===== src/rtl/pipe_ctrl_pkg.sv =====
// Shared definitions for the pipeline stall/flush controller and its helpers.
package pipe_ctrl_pkg;

  typedef enum logic [1:0] {
    RUN,
    MEM_WAIT,
    ERR
  } state_t;

  localparam int unsigned REG_ZERO        = 0;
  localparam int unsigned DEFAULT_TIMEOUT = 64;

endpackage


===== src/rtl/load_use_detect.sv =====
// Combinational load-use compare: a load in EX whose destination feeds the ID instruction.
module load_use_detect
  import pipe_ctrl_pkg::*;
#(
  parameter int unsigned REG_W = 5
) (
  input  logic             ex_memread,
  input  logic [REG_W-1:0] ex_rt,
  input  logic [REG_W-1:0] id_rs,
  input  logic [REG_W-1:0] id_rt,
  input  logic             id_uses_rt,
  output logic             hazard
);

  // Register zero is hardwired, so a load targeting it never creates a dependency.
  assign hazard = ex_memread && (ex_rt != REG_W'(REG_ZERO)) &&
                  ((ex_rt == id_rs) || (id_uses_rt && (ex_rt == id_rt)));

endmodule


===== src/rtl/pipe_hazard_ctrl.sv =====
// Central stall/flush controller: drives en/clr of the PC and the four inter-stage registers,
// guards data-memory waits with a timeout, and keeps saturating stall/flush statistics.
module pipe_hazard_ctrl
  import pipe_ctrl_pkg::*;
#(
  parameter int unsigned REG_W   = 5,
  parameter int unsigned TIMEOUT = DEFAULT_TIMEOUT,
  parameter int unsigned CNT_W   = 16
) (
  input  logic             clk,
  input  logic             rst,
  input  logic [REG_W-1:0] id_rs,
  input  logic [REG_W-1:0] id_rt,
  input  logic             id_uses_rt,
  input  logic             ex_memread,
  input  logic [REG_W-1:0] ex_rt,
  input  logic             branch_taken,
  input  logic             imem_ready,
  input  logic             dmem_req,
  input  logic             dmem_ack,
  output logic             pc_en,
  output logic             ifid_en,
  output logic             ifid_clr,
  output logic             idex_en,
  output logic             idex_clr,
  output logic             exmem_en,
  output logic             exmem_clr,
  output logic             memwb_en,
  output logic             memwb_clr,
  output logic             err,
  output logic [CNT_W-1:0] stall_cnt,
  output logic [CNT_W-1:0] flush_cnt
);

  localparam int unsigned WAIT_W = $clog2(TIMEOUT + 1);

  state_t            state;
  logic [WAIT_W-1:0] wait_cnt;
  logic              load_use;
  logic              dmem_stall;
  logic              flush;

  load_use_detect #(
    .REG_W(REG_W)
  ) u_load_use (
    .ex_memread(ex_memread),
    .ex_rt     (ex_rt),
    .id_rs     (id_rs),
    .id_rt     (id_rt),
    .id_uses_rt(id_uses_rt),
    .hazard    (load_use)
  );

  assign dmem_stall = dmem_req & ~dmem_ack;

  always_comb begin
    pc_en     = 1'b1;
    ifid_en   = 1'b1;
    ifid_clr  = 1'b0;
    idex_en   = 1'b1;
    idex_clr  = 1'b0;
    exmem_en  = 1'b1;
    exmem_clr = 1'b0;
    memwb_en  = 1'b1;
    memwb_clr = 1'b0;
    flush     = 1'b0;
    if (!rst) begin
      case (state)
        RUN: begin
          if (dmem_stall) begin
            pc_en     = 1'b0;
            ifid_en   = 1'b0;
            idex_en   = 1'b0;
            exmem_en  = 1'b0;
            memwb_clr = 1'b1;
          end else if (branch_taken) begin
            ifid_clr = 1'b1;
            idex_clr = 1'b1;
            flush    = 1'b1;
          end else if (load_use) begin
            pc_en    = 1'b0;
            ifid_en  = 1'b0;
            idex_clr = 1'b1;
          end else if (!imem_ready) begin
            pc_en    = 1'b0;
            ifid_clr = 1'b1;
          end
        end
        // The ack cycle releases immediately, so only non-ack cycles freeze.
        MEM_WAIT: begin
          if (!dmem_ack) begin
            pc_en     = 1'b0;
            ifid_en   = 1'b0;
            idex_en   = 1'b0;
            exmem_en  = 1'b0;
            memwb_clr = 1'b1;
          end
        end
        ERR: begin
          pc_en    = 1'b0;
          ifid_en  = 1'b0;
          idex_en  = 1'b0;
          exmem_en = 1'b0;
          memwb_en = 1'b0;
        end
        default: ;
      endcase
    end
  end

  always_ff @(posedge clk) begin
    if (rst) begin
      state     <= RUN;
      wait_cnt  <= '0;
      err       <= 1'b0;
      stall_cnt <= '0;
      flush_cnt <= '0;
    end else begin
      if (!pc_en && (stall_cnt != '1)) stall_cnt <= stall_cnt + 1'b1;
      if (flush && (flush_cnt != '1))  flush_cnt <= flush_cnt + 1'b1;
      case (state)
        RUN: begin
          if (dmem_stall) begin
            state    <= MEM_WAIT;
            wait_cnt <= WAIT_W'(1);
          end
        end
        // wait_cnt equals the number of cycles since the request cycle.
        MEM_WAIT: begin
          if (dmem_ack) begin
            state    <= RUN;
            wait_cnt <= '0;
          end else if (wait_cnt >= WAIT_W'(TIMEOUT - 1)) begin
            state <= ERR;
            err   <= 1'b1;
          end else begin
            wait_cnt <= wait_cnt + 1'b1;
          end
        end
        ERR: ;
        default: state <= RUN;
      endcase
    end
  end

endmodule

===== config.mk =====
export PLATFORM = asap7
export DESIGN_NAME = pipe_hazard_ctrl
export DESIGN_NICKNAME = d
export VERILOG_FILES = /design/src/rtl/pipe_ctrl_pkg.sv /design/src/rtl/load_use_detect.sv /design/src/rtl/pipe_hazard_ctrl.sv
export SDC_FILE = /design/constraint.sdc
export NUM_CORES = 1
export LEC_CHECK = 0
export CAP_MARGIN = 20
export CORE_ASPECT_RATIO = 1.1
export CORE_UTILIZATION = 55
export CORNER = WC
export DETAILED_ROUTE_END_ITERATION = 10
export DONT_BUFFER_PORTS = 1
export PLACE_DENSITY = 0.76
export RECOVER_POWER = 25
export SYNTH_ARGS = -nofsm -noshare
export SYNTH_HDL_FRONTEND = slang
export SYNTH_HIERARCHICAL = 1
export SYNTH_MINIMUM_KEEP_SIZE = 0
export SYNTH_SLANG_ARGS = --single-unit

===== constraint.sdc =====
# times in ps, capacitances in fF
create_clock -name clk -period 630 [get_ports clk]
set_input_delay 63 -clock clk [delete_from_list [all_inputs] [get_ports clk]]
set_output_delay 63 -clock clk [all_outputs]
set_load 5 [all_outputs]

; Word level (Yosys, flattened, before mapping)
; Cells that the tools add are included.
[totals]
reg_bits = 42
input_bits = 23
out_inout_bits = 42
elab_cells = 78
[classes]
n_addsub = 3
order_cmp = 1
n_eq_ne = 9
muxes = 44
n_bitwise = 3
reduce_logical = 13
[ops]
columns = operator, count
row1 = $add A16 B1 Y16 const B, 2
row2 = $mux W1, 32
row3 = $ne A16 B16 Y1 const B, 2
row4 = $mux W7, 3
row5 = $pmux W7 S2, 1
row6 = $eq A5 B5 Y1, 2
row7 = $pmux W1 S3, 3
row8 = $reduce_and A3 Y1, 3
row9 = $add A7 B1 Y7 const B, 1
row10 = $ge A7 B6 Y1 const B, 1
row11 = $mux W2, 3
row12 = $ne A3 B3 Y1 const B, 2
row13 = $pmux W2 S3, 1
row14 = $logic_and A1 B1 Y1, 5
row15 = $reduce_bool A5 Y1, 1
row16 = $eq A2 B1 Y1 const B, 1
row17 = $eq A2 B2 Y1 const B, 1
row18 = $logic_not A2 Y1, 1
row19 = $ne A2 B2 Y1 const B, 1
row20 = $not A1 Y1, 2
row21 = $pmux W1 S2, 1
row22 = $reduce_bool A2 Y1, 1
row23 = $and A1 B1 Y1, 1
row24 = $logic_not A1 Y1, 1
row25 = $logic_or A1 B1 Y1, 1

; Logic depth before layout (Yosys ltp)
; Gate-level depths: netlist (run 1).
[depth]
depth_word = 11
depth_mapped = 13
mapped_depth_nobuf = 10

; Hierarchy
; Netlist (run 1), hierarchy kept.
[modules_own_cells]
columns = mod, n_inst, cells_each, area_each_um2, seq_area_each_um2
row1 = pipe_hazard_ctrl, 1, 273, 33.082, 12.247
row2 = load_use_detect, 1, 16, 2.362, 0.000

; Worst setup path before layout (run 1)
; No wires, ideal clock.
[synth_timing]
kind = input-to-reg
start = input id_rt[2]
end = register stall_cnt[13]
setup_ps = 29.2
t_arrival_ps = 506.5
t_required_ps = 600.8
slack_ps = 94.3
path_stages = 12
n_path_buf = 2
cell_sequence = XNOR2x1 -> AND4x1 -> AND3x1 -> OA211x2 -> BUFx6f -> INVx1 -> AO21x1 -> AO221x1 -> BUFx6f -> OR4x1 -> OAI21x1 -> AND3x2
[synth_via]
elab_chain_cells = 11
[synth_rtl]
columns = element, line
row1 = from (decl), pipe_hazard_ctrl.sv:13  ; input logic [REG_W-1:0] id_rt,
row2 = $eq A5 B5 Y1, load_use_detect.sv:17  ; ((ex_rt == id_rs) || (id_uses_rt && (ex_rt == id_rt)));
row3 = $logic_and A1 B1 Y1, load_use_detect.sv:17
row4 = $logic_or A1 B1 Y1, load_use_detect.sv:17
row5 = $logic_and A1 B1 Y1, load_use_detect.sv:16  ; assign hazard = ex_memread && (ex_rt != REG_W'(REG_ZERO)) &&
row6 = via load_use, pipe_hazard_ctrl.sv:39  ; logic load_use;
row7 = $mux W1, pipe_hazard_ctrl.sv:80  ; end else if (load_use) begin
row8 = $mux W1, pipe_hazard_ctrl.sv:76  ; end else if (branch_taken) begin
row9 = $mux W1, pipe_hazard_ctrl.sv:70  ; if (dmem_stall) begin
row10 = $pmux W1 S3, pipe_hazard_ctrl.sv:68  ; case (state)
row11 = $mux W1, pipe_hazard_ctrl.sv:67  ; if (!rst) begin
row12 = via pc_en, pipe_hazard_ctrl.sv:21  ; output logic pc_en,
row13 = $logic_not A1 Y1, pipe_hazard_ctrl.sv:119  ; if (!pc_en && (stall_cnt != '1)) stall_cnt <= stall_cnt + 1'b1;
row14 = $logic_and A1 B1 Y1, pipe_hazard_ctrl.sv:119
row15 = to (signal assigned), pipe_hazard_ctrl.sv:119
row16 = to (decl), pipe_hazard_ctrl.sv:31  ; output logic [CNT_W-1:0] stall_cnt,
; The timed path passes the listed nets, and every way through them passes these cells.
; A chain may end at the register's enable or synchronous reset.

; Worst setup path after layout (run 1)
[layout_timing]
start = register state[1]
end = output pc_en
[layout_via]
elab_chain_cells = 3
word_cells_on_any_way = 5
classes_between = eq/ne: 2 / mux: 2 / reduce/logical: 1
[layout_rtl]
columns = element, line
row1 = from (decl), pipe_hazard_ctrl.sv:37  ; state_t state;
row2 = from (signal assigned), pipe_hazard_ctrl.sv:113  ; state <= RUN;
row3 = from (signal assigned), pipe_hazard_ctrl.sv:124  ; state <= MEM_WAIT;
row4 = from (signal assigned), pipe_hazard_ctrl.sv:131  ; state <= RUN;
row5 = $eq A2 B2 Y1 (tied with other cells), pipe_hazard_ctrl.sv:68
row6 = $pmux W1 S3 *, pipe_hazard_ctrl.sv:68
row7 = $mux W1 *, pipe_hazard_ctrl.sv:67
row8 = to (decl), pipe_hazard_ctrl.sv:21
; Mark *: on every way between the ends. The rest lies on a longest branch, timed or not.

==> impl_metrics.csv, run 1 <==
group,metric,value,unit
placement,dpl.hpwl,457.2,um
die,io_pins,65,
yosys,syn_area,35.44,um^2
critical_path,r2r_cells,5,
grt,grt_max_degree,32,
critical_path,cp_data_arrival_time,463,ps
run,max_cap_viol_count,0,
critical_path,start_kind,"flop",
clock_tree,clock-sinks,42,
detailed_routing,finalWirelength,596,um
sta,rsz0062_at_grt,"no",
die,start_util,57.47,%
detailed_routing,wl_m3,285,um
die,rows,30,
detailed_routing,dr_wl_m4,78,um
critical_path,r2r-end,"stall_cnt[3]",
grt,grt_overflow,0,
critical_path,cp-end-kind,"primary output",
critical_path,worstPathCellList,"OA211x2 -> AO221x1 -> BUFx2",
min_path,hold_path.class,"input port to flop",
clock_tree,path_clk_slew,63,ps
clock_tree,cts_buffers,5,
clock_tree,cts_htree_levels,2,
yosys,yosysTopAreaCell,"DFFHQNx1",
detailed_routing,drt_first_pass_iters,2,
clock_tree,cts_tree,"built",
critical_path,rrSetupSlack,124,ps
power_and_ir_drop,p_leak,440.0,nW
yosys,syn_nets,312,
detailed_routing,drt_first_iter_violations,53,
sta,fmaxAchievable,1900,MHz
critical_path,endpoint,"pc_en",
sta,fin_skew,8.668,ps
clock_tree,ctsLongestPathBuffers,2,
sta,worst_pin_slew,158.1,ps
sta,hold_violations,0,
final_layout,diodes,0,
sta,tns,0,ps
detailed_routing,wl_per_cell,1.753,um
grt,grt_use_m4,4.954,%
detailed_routing,avgViaCountPerCell,6.876,
yosys,syn_inst,289,
placement,io_buffers,0,
clock_tree,cts_root_buf,"BUFx2",
yosys,synth_top_cell_area_share,34.55,%
die,die_h,10.42,um
power_and_ir_drop,power_density,3050,nW/um^2
grt,grt_pass1_wl,962,um
yosys,avgSynthCellArea,0.1226,um^2
yosys,ys_top_cells_by_area,"DFFHQNx1, XNOR2x2, AND3x1",
detailed_routing,drc,0,
final_layout,nFillCells,358,
yosys,ys_ff_latch,42,
power_and_ir_drop,power.total,0.1111,mW
yosys,seq_area_frac_synth,34.55,%
sta,min_period,526.4,ps
sta,slew_headroom,50.59,%
critical_path,cp_slowest_stage_delay,126,ps
yosys,ys.warnings.count,33,
grt,grtUsagem3,14.87,%
critical_path,crit_buf_inv,1,
clock_tree,insertion_delay,83,ps
critical_path,crit_fanout,11,
detailed_routing,wl_m2,211,um
detailed_routing,ant_nets,0,
critical_path,critPathSlowestCell,"DFFHQNx1",
die,die_w,9.654,um
placement,place.gp.congestion,0.5808,
clock_tree,ctsResizeCount,0,
final_layout,drive_gt1_share,27.14,%
die,die-area,100.6,um^2
critical_path,worstPathRequired,567,ps
grt,grt_pass1_vias,2256,
sta,slew_violations,0,
final_layout,area_growth,2.715,%
yosys,synth_cell_types,33,
die,core_area,61.67,um^2
critical_path,critPathTopFamily,"compound AO/OA/AOI/OAI gates",
critical_path,r2r_start,"state[1]",
critical_path,path_class,"flop to primary output",
final_layout,num-nets-final,302,
grt,grt_use_m2,14.15,%
sta,post-route-period-util,83.56,%
sta,setup_viol,0,
detailed_routing,vias,2338,
critical_path,worstSetupStartpoint,"state[1]",
critical_path,worst-path-stages,3,
status,run_status,"finished clean",
power_and_ir_drop,peakVddDrop,769.6,uV
grt,grt.busiest_layer,"M3",
grt,grt_usage,7.346,%
## cells in the mapped netlist
| cell | count |
|---|---|
| AND2x2 | 16 |
| AND3x1 | 23 |
| AND3x2 | 1 |
| AND4x1 | 4 |
| AND4x2 | 1 |
| AND5x1 | 2 |
| AO21x1 | 12 |
| AO221x1 | 1 |
| AOI211x1 | 3 |
| AOI21x1 | 4 |
| AOI22x1 | 1 |
| BUFx2 | 16 |
| BUFx3 | 1 |
| BUFx6f | 4 |
| DFFHQNx1 | 42 |
| INVx1 | 45 |
| NAND2x1 | 12 |
| NOR2x1 | 11 |
| NOR3x1 | 2 |
| OA211x2 | 12 |
| OA21x2 | 5 |
| OAI21x1 | 7 |
| OAI22x1 | 1 |
| OR2x2 | 3 |
| OR2x4 | 2 |
| OR3x1 | 18 |
| OR4x1 | 8 |
| OR4x2 | 7 |
| OR5x1 | 1 |
| OR5x2 | 2 |
| TIELOx1 | 1 |
| XNOR2x1 | 6 |
| XNOR2x2 | 15 |
## kinds of logic after synthesis
group / after synthesis / share of synthesized area [%]
AND/OR/NAND/NOR: 113 / 30.15
buffers and inverters: 66 / 10.74
AO/OA/AOI/OAI: 46 / 14.69
flip-flops: 42 / 34.55
XOR/XNOR: 21 / 9.749
other: 1 / 0.1234
## report_power, final
group / leakage [nW] / switching (mW) / internal, mW
logic: 322 / 0.00691 / 0.00545
clock network: 12.1 / 0.0216 / 0.0132
registers: 106 / 0.000808 / 0.0626
total: 440 / 0.0293 / 0.0813
## cells in the final DEF, fill, tap and decap left out
cell type and instances:
INVx1 45, DFFHQNx1 42, AND3x1 23, OR3x1 18
AND2x2 16, XNOR2x2 15, OA211x2 12, NAND2x1 12
AO21x1 12, NOR2x1 11, BUFx2 9, OR4x1 8
OR4x2 7, OAI21x1 7, XNOR2x1 6, OA21x2 5
AND4x1 4, AOI21x1 4, OR2x2 3, AOI211x1 3
OR2x4 2, NOR3x1 2, AND5x1 2, OR5x2 2
AO221x1 1, AND4x2 1, OR5x1 1, AND3x2 1
OAI22x1 1, AOI22x1 1, TIELOx1 1, BUFx10 1
INVx6 1, INVx3 1
## per-stage QoR
step                util, %  setup WS (ps)  hold slack [ps]  instance area [um^2]  cells
floorplan                 -          94.25            76.29                 35.44    289
global placement      57.57          90.01            56.05                 35.50    330
detailed placement    57.57          84.34            56.52                 35.50    330
CTS                   59.03          102.2            3.271                 36.41    340
global route          59.03          85.70            1.510                 36.41    340
finish                59.03          103.6            6.234                 36.41    340
## worst min-delay path by stage
stage / from / endpoint / slack, ps / cells past startpoint
floorplan: err / err / 76 / 1
global placement: rst / err / 56 / 1
detailed placement: rst / err / 57 / 1
CTS: dmem_ack / state[1] / 3 / 2
global route: dmem_ack / state[1] / 2 / 2
finish: dmem_ack / state[1] / 6 / 2
## state kept, by name (all words and copies together), names as in the netlist
register and flops:
err 1, flush_cnt 16, stall_cnt 16, state 2, wait_cnt 7
## routing by layer
layer / up-vias / share of wire [%]
M2: 1232 / 35
M6: 0 / 0
M1: 936 / -
M4: 31 / 13
M7: - / 0
M3: 139 / 48
M5: 0 / 3.5
## area by class of cell
type / count / area [um^2] / share of cell area (%)
Sequential cell: 42 / 12.25 / 33.64
Inverter: 45 / 1.968 / 5.406
Timing Repair Buffer: 4 / 0.2916 / 0.8010
Clock inverter: 2 / 0.1895 / 0.5206
Multi-Input combinational cell: 180 / 19.35 / 53.14
Tap cell: 60 / 1.750 / 4.806
Tie cell: 1 / 0.04374 / 0.1201
Clock buffer: 6 / 0.5686 / 1.562
## repair_timing
item,in CTS,in global routing
setup buffers,0,0
hold endpoints to repair,8,0
hold buffers,2,0
No activity file was read; power rests on OpenSTA's default activity.
==> run 2: changes to the inputs <==
PLACE_DENSITY = 0.79   (was 0.76)
clock period = 440 ps   (was 630 ps; I/O delays follow)
==> impl_metrics.csv, run 2 (same netlist as run 1, synthesis figures left out) <==
group,metric,value,unit
status,run_status,"finished clean",
die,die-area,100.6,um^2
clock_tree,cts_buffers,5,
grt,grt_pass1_vias,2436,
final_layout,largestRegisters,"flush_cnt (16), stall_cnt (16), wait_cnt (7)",
placement,place_inst,371,
power_and_ir_drop,peakVddDrop,1775,uV
sta,setup_viol,0,
sta,worst_pin_slew,157.6,ps
grt,grt_overflow,0,
critical_path,start_kind,"flop",
sta,slew_violations,0,
die,io_pins,65,
sta,min_period,430.6,ps
grt,grt_pass1_wl,1063,um
detailed_routing,drc,0,
final_layout,area_growth,15.06,%
sta,hold_violations,0,
placement,io_buffers,0,
critical_path,crit_fanout,5,
final_layout,layout_common_cells,"BUFx2, INVx1, DFFHQNx1, AND3x1, OR3x1",
placement,place.gp.congestion,0.5582,
run,max_cap_viol_count,0,
detailed_routing,drt_first_pass_iters,4,
sta,fmaxAchievable,2322,MHz
sta,slew_headroom,50.74,%
final_layout,drive_gt1_share,38.91,%
critical_path,path_class,"flop to flop",
clock_tree,clock-sinks,42,
power_and_ir_drop,p_leak,533.9,nW
critical_path,worstPathRequired,522,ps
final_layout,final_cells,389,
detailed_routing,finalWirelength,645,um
die,die_w,9.654,um
detailed_routing,avgViaCountPerCell,6.519,
clock_tree,cts_htree_levels,2,
die,start_util,57.47,%
grt,grt_usage,8.141,%
placement,place_ws,-57.93,ps
clock_tree,path_clk_slew,69,ps
die,core_area,61.67,um^2
power_and_ir_drop,power_density,4616,nW/um^2
detailed_routing,drt_first_iter_violations,69,
placement,dpl.hpwl,497.1,um
min_path,hold_path.class,"input port to flop",
detailed_routing,wl_per_cell,1.658,um
detailed_routing,vias,2536,
die,rows,30,
detailed_routing,ant_nets,0,
clock_tree,cts_tree,"built",
final_layout,diodes,0,
critical_path,cp_data_arrival_time,513,ps
sta,setup_slack,9.354,ps
grt,grt_max_degree,32,
sta,post-route-period-util,97.87,%
clock_tree,insertion_delay,85,ps
sta,rsz0062_at_grt,"yes",
final_layout,num-nets-final,351,
die,die_h,10.42,um
clock_tree,ctsLongestPathBuffers,2,
critical_path,cp-end-kind,"flop",
final_layout,final_common_cell,"BUFx2",
clock_tree,cts_root_buf,"BUFx2",
sta,fin_skew,10.79,ps
## run 2: layer usage
layer  track usage, %  routed length [um]  vias up
M1                  -                   -     1032
M2              16.77                 225     1311
M3              16.16                 305      161
M4              4.786                  90       32
M5              2.168                  23        0
M6                  0                   0        0
M7                  0                   0        -
## run 2: final timing paths
path,slack (ps),cells past startpoint,from,endpoint
min,6,3,dmem_req,state[0]
min reg2reg,90,1,wait_cnt[6],wait_cnt[6]
max,9,6,flush_cnt[9],flush_cnt[0]
max reg2reg,9,6,flush_cnt[9],flush_cnt[0]
## run 2: final cells by class
type | count | area [um^2]
repair buffers | 53 | 3.951
flip-flops and latches | 42 | 12.25
well taps | 60 | 1.750
tie cells | 1 | 0.04374
clock inverters | 1 | 0.07290
multi-input cells | 180 | 19.49
fillers | 326 | 20.89
clock buffers | 7 | 1.239
inverters | 45 | 1.983
## run 2: timing repair
action	4_1_cts	5_1_grt
resized for setup	0	2
hold buffers	7	0
hold endpoints to repair	9	0
endpoints found under the setup margin	0	7
setup buffers	0	3
## run 2: power by group
group          switching (mW)  internal, mW
combinational          0.0112       0.00978
sequential           0.000701        0.0896
clock                  0.0308        0.0456
## run 2: stage by stage
step	power (mW)	setup TNS [ps]	util (%)	cell area, um^2	hold slack, ps
5_1_grt	0.1920	-9.504	66.12	40.78	1.222
6_report	0.1883	0	66.12	40.78	5.607
3_3_place_gp	0.1139	-606.3	62.58	38.59	36.83
2_1_floorplan	0.1131	-827.0	-	35.50	62.36
3_5_place_dp	0.1140	-655.6	62.58	38.59	37.30
4_1_cts	0.1882	0	65.53	40.42	0.8758
## run 2: critical path, stage by stage (launching register included)
cell and delay [ps]:
DFFHQNx1 96, OR4x1 71, OR3x1 54, OR3x1 65
NAND2x1 48, XNOR2x2 64, AND2x2 29
==> run 3: changes to the inputs <==
PLACE_DENSITY = 0.76   (was 0.79)
clock period = 445 ps   (was 440 ps; I/O delays follow)
==> impl_metrics.csv, run 3 (same netlist as run 1, synthesis figures left out) <==
group,metric,value,unit
power_and_ir_drop,combPwrFrac,13.9,%
min_path,min_to,"state[0]",
sta,slew_violations,0,
min_path,hold_path.class,"input port to flop",
final_layout,final_area,39.91,um^2
die,core_area,61.67,um^2
detailed_routing,drt_first_pass_iters,3,
detailed_routing,wl_m3,300,um
sta,fin_hold_ws,6.669,ps
detailed_routing,drt_first_iter_violations,52,
grt,grt_pass1_wl,1036,um
min_path,holdPathStages,3,
power_and_ir_drop,power_switching,0.04023,mW
die,io_pins,65,
clock_tree,cts_buffers,5,
grt,grt_max_degree,32,
final_layout,layout_common_cells,"BUFx2, INVx1, DFFHQNx1, AND3x1, OR3x1",
die,rows,30,
detailed_routing,wl_m2,229,um
final_layout,final_cells,388,
critical_path,cp_slowest_stage_delay,72,ps
placement,place_ws,-62.76,ps
sta,min_period,438.9,ps
detailed_routing,avgViaCountPerCell,6.513,
sta,rsz0062_at_grt,"no",
final_layout,final_common_cell,"BUFx2",
clock_tree,cts_tree,"built",
sta,fin_skew,10.18,ps
detailed_routing,ant_nets,0,
critical_path,r2r_cells,6,
critical_path,crit_fanout,4,
final_layout,drive_gt1_share,38.41,%
detailed_routing,drc,0,
sta,setup_slack,6.060,ps
grt,grt_usage,7.938,%
placement,placed_area,38.51,um^2
clock_tree,path_clk_slew,57,ps
power_and_ir_drop,power.total,0.1530,mW
clock_tree,insertion_delay,83,ps
final_layout,num-nets-final,350,
die,die_w,9.654,um
detailed_routing,dr_wl_m4,80,um
final_layout,finalCoreUtilization,64.70,%
sta,slew_headroom,51.83,%
final_layout,diodes,0,
critical_path,path_class,"input port to flop",
power_and_ir_drop,clockPowerShare,27.7,%
detailed_routing,finalWirelength,633,um
clock_tree,cts_root_buf,"BUFx2",
final_layout,largestRegisters,"flush_cnt (16), stall_cnt (16), wait_cnt (7)",
placement,dpl.hpwl,495.5,um
die,start_util,57.47,%
power_and_ir_drop,internal-power,0.1122,mW
grt,grt_pass1_vias,2422,
die,die_h,10.42,um
status,run_status,"finished clean",
min_path,min-delay-start,"dmem_ack",
sta,post-route-period-util,98.64,%
clock_tree,clock-sinks,42,
power_and_ir_drop,p_leak,515.4,nW
critical_path,cp_data_arrival_time,495,ps
run,max_cap_viol_count,0,
critical_path,worstPathRequired,501,ps
power_and_ir_drop,p_seq_share,58.4,%
die,die-area,100.6,um^2
placement,place.gp.congestion,0.5452,
critical_path,start_kind,"input port",
power_and_ir_drop,peakVddDrop,1268,uV
power_and_ir_drop,switching_share,26.30,%
detailed_routing,vias,2527,
placement,io_buffers,0,
clock_tree,ctsLongestPathBuffers,2,
grt,grt_overflow,0,
critical_path,worstPathCellList,"XNOR2x1 -> AND4x1 -> AND3x1 -> OA211x2 -> INVx2 -> AO21x1 -> AO221x1 -> BUFx2 -> BUFx3 -> OR4x2 -> NAND2x1 -> AND3x1",
detailed_routing,wl_per_cell,1.631,um
critical_path,rrSetupSlack,10,ps
critical_path,worst_path_most_repeated_cell,"AND3x1",
power_and_ir_drop,power_density,3833,nW/um^2
sta,hold_violations,0,
critical_path,cp-end-kind,"flop",
final_layout,area_growth,12.59,%
sta,worst_pin_slew,154.1,ps
sta,setup_viol,0,
placement,place_inst,370,
critical_path,critPathSlowestCell,"OR4x2",
critical_path,r2r-end,"stall_cnt[7]",
sta,fmaxAchievable,2278,MHz
clock_tree,cts_htree_levels,2,
critical_path,r2r_start,"stall_cnt[3]",
sta,tns,0,ps
run 3: changes by cell type in the layout (fill, tap and decap cells not counted):
cell,before,now
BUFx24,2,0
NOR3x1,1,2
BUFx4f,0,1
NOR3x2,1,0
BUFx3,1,7
INVx3,1,2
BUFx6f,1,0
BUFx2,56,50
run 3: power groups by stage:
stage	Sequential, mW	Combinational, mW	Clock, mW
finish	0.0893	0.0212	0.0424
global placement	0.0931	0.0198	0
floorplan	0.0935	0.0183	0
CTS	0.0894	0.0208	0.0431
global route	0.0895	0.0221	0.0450
detailed placement	0.0931	0.0199	0
run 3: repair_timing:
| item | in CTS | in global routing |
|---|---|---|
| setup endpoints to repair | 0 | 4 |
| setup buffers | 0 | 4 |
| hold endpoints to repair | 9 | 0 |
| resized for setup | 0 | 3 |
| hold buffers | 6 | 0 |
run 3: layout make-up:
type	count	area [um^2]
Clock inverter	2	0.1458
Inverter	45	1.983
Clock buffer	6	0.4811
Sequential cell	42	12.25
Tap cell	60	1.750
Timing Repair Buffer	52	3.893
Multi-Input combinational cell	180	19.36
Tie cell	1	0.04374
Fill cell	345	21.77
run 3: routing by layer:
metal | GRT usage [%] | share of wire, % | up-vias
M7 | 0 | 0 | -
M6 | 0 | 0 | 0
M5 | 2.585 | 3.6 | 0
M4 | 4.030 | 13 | 31
M3 | 15.89 | 47 | 149
M2 | 16.34 | 36 | 1315
M1 | - | - | 1032
run 3: worst max path at each step:
stage | from | endpoint | slack (ps)
floorplan | id_rt[2] | stall_cnt[13] | -69
global placement | id_rt[2] | stall_cnt[13] | -56
detailed placement | id_rt[2] | stall_cnt[13] | -63
CTS | state[1] | pc_en | 2
global route | id_rt[2] | stall_cnt[2] | 0.2
finish | id_rt[2] | stall_cnt[2] | 6
run 3: worst max-delay path, delay by kind of cell:
family,cells,cell delay (ps)
xor gates and xnor gates,1,27
AOI/OAI and AO/OA,3,132
buffers and inverters,3,81
and+or+nand+nor,5,209
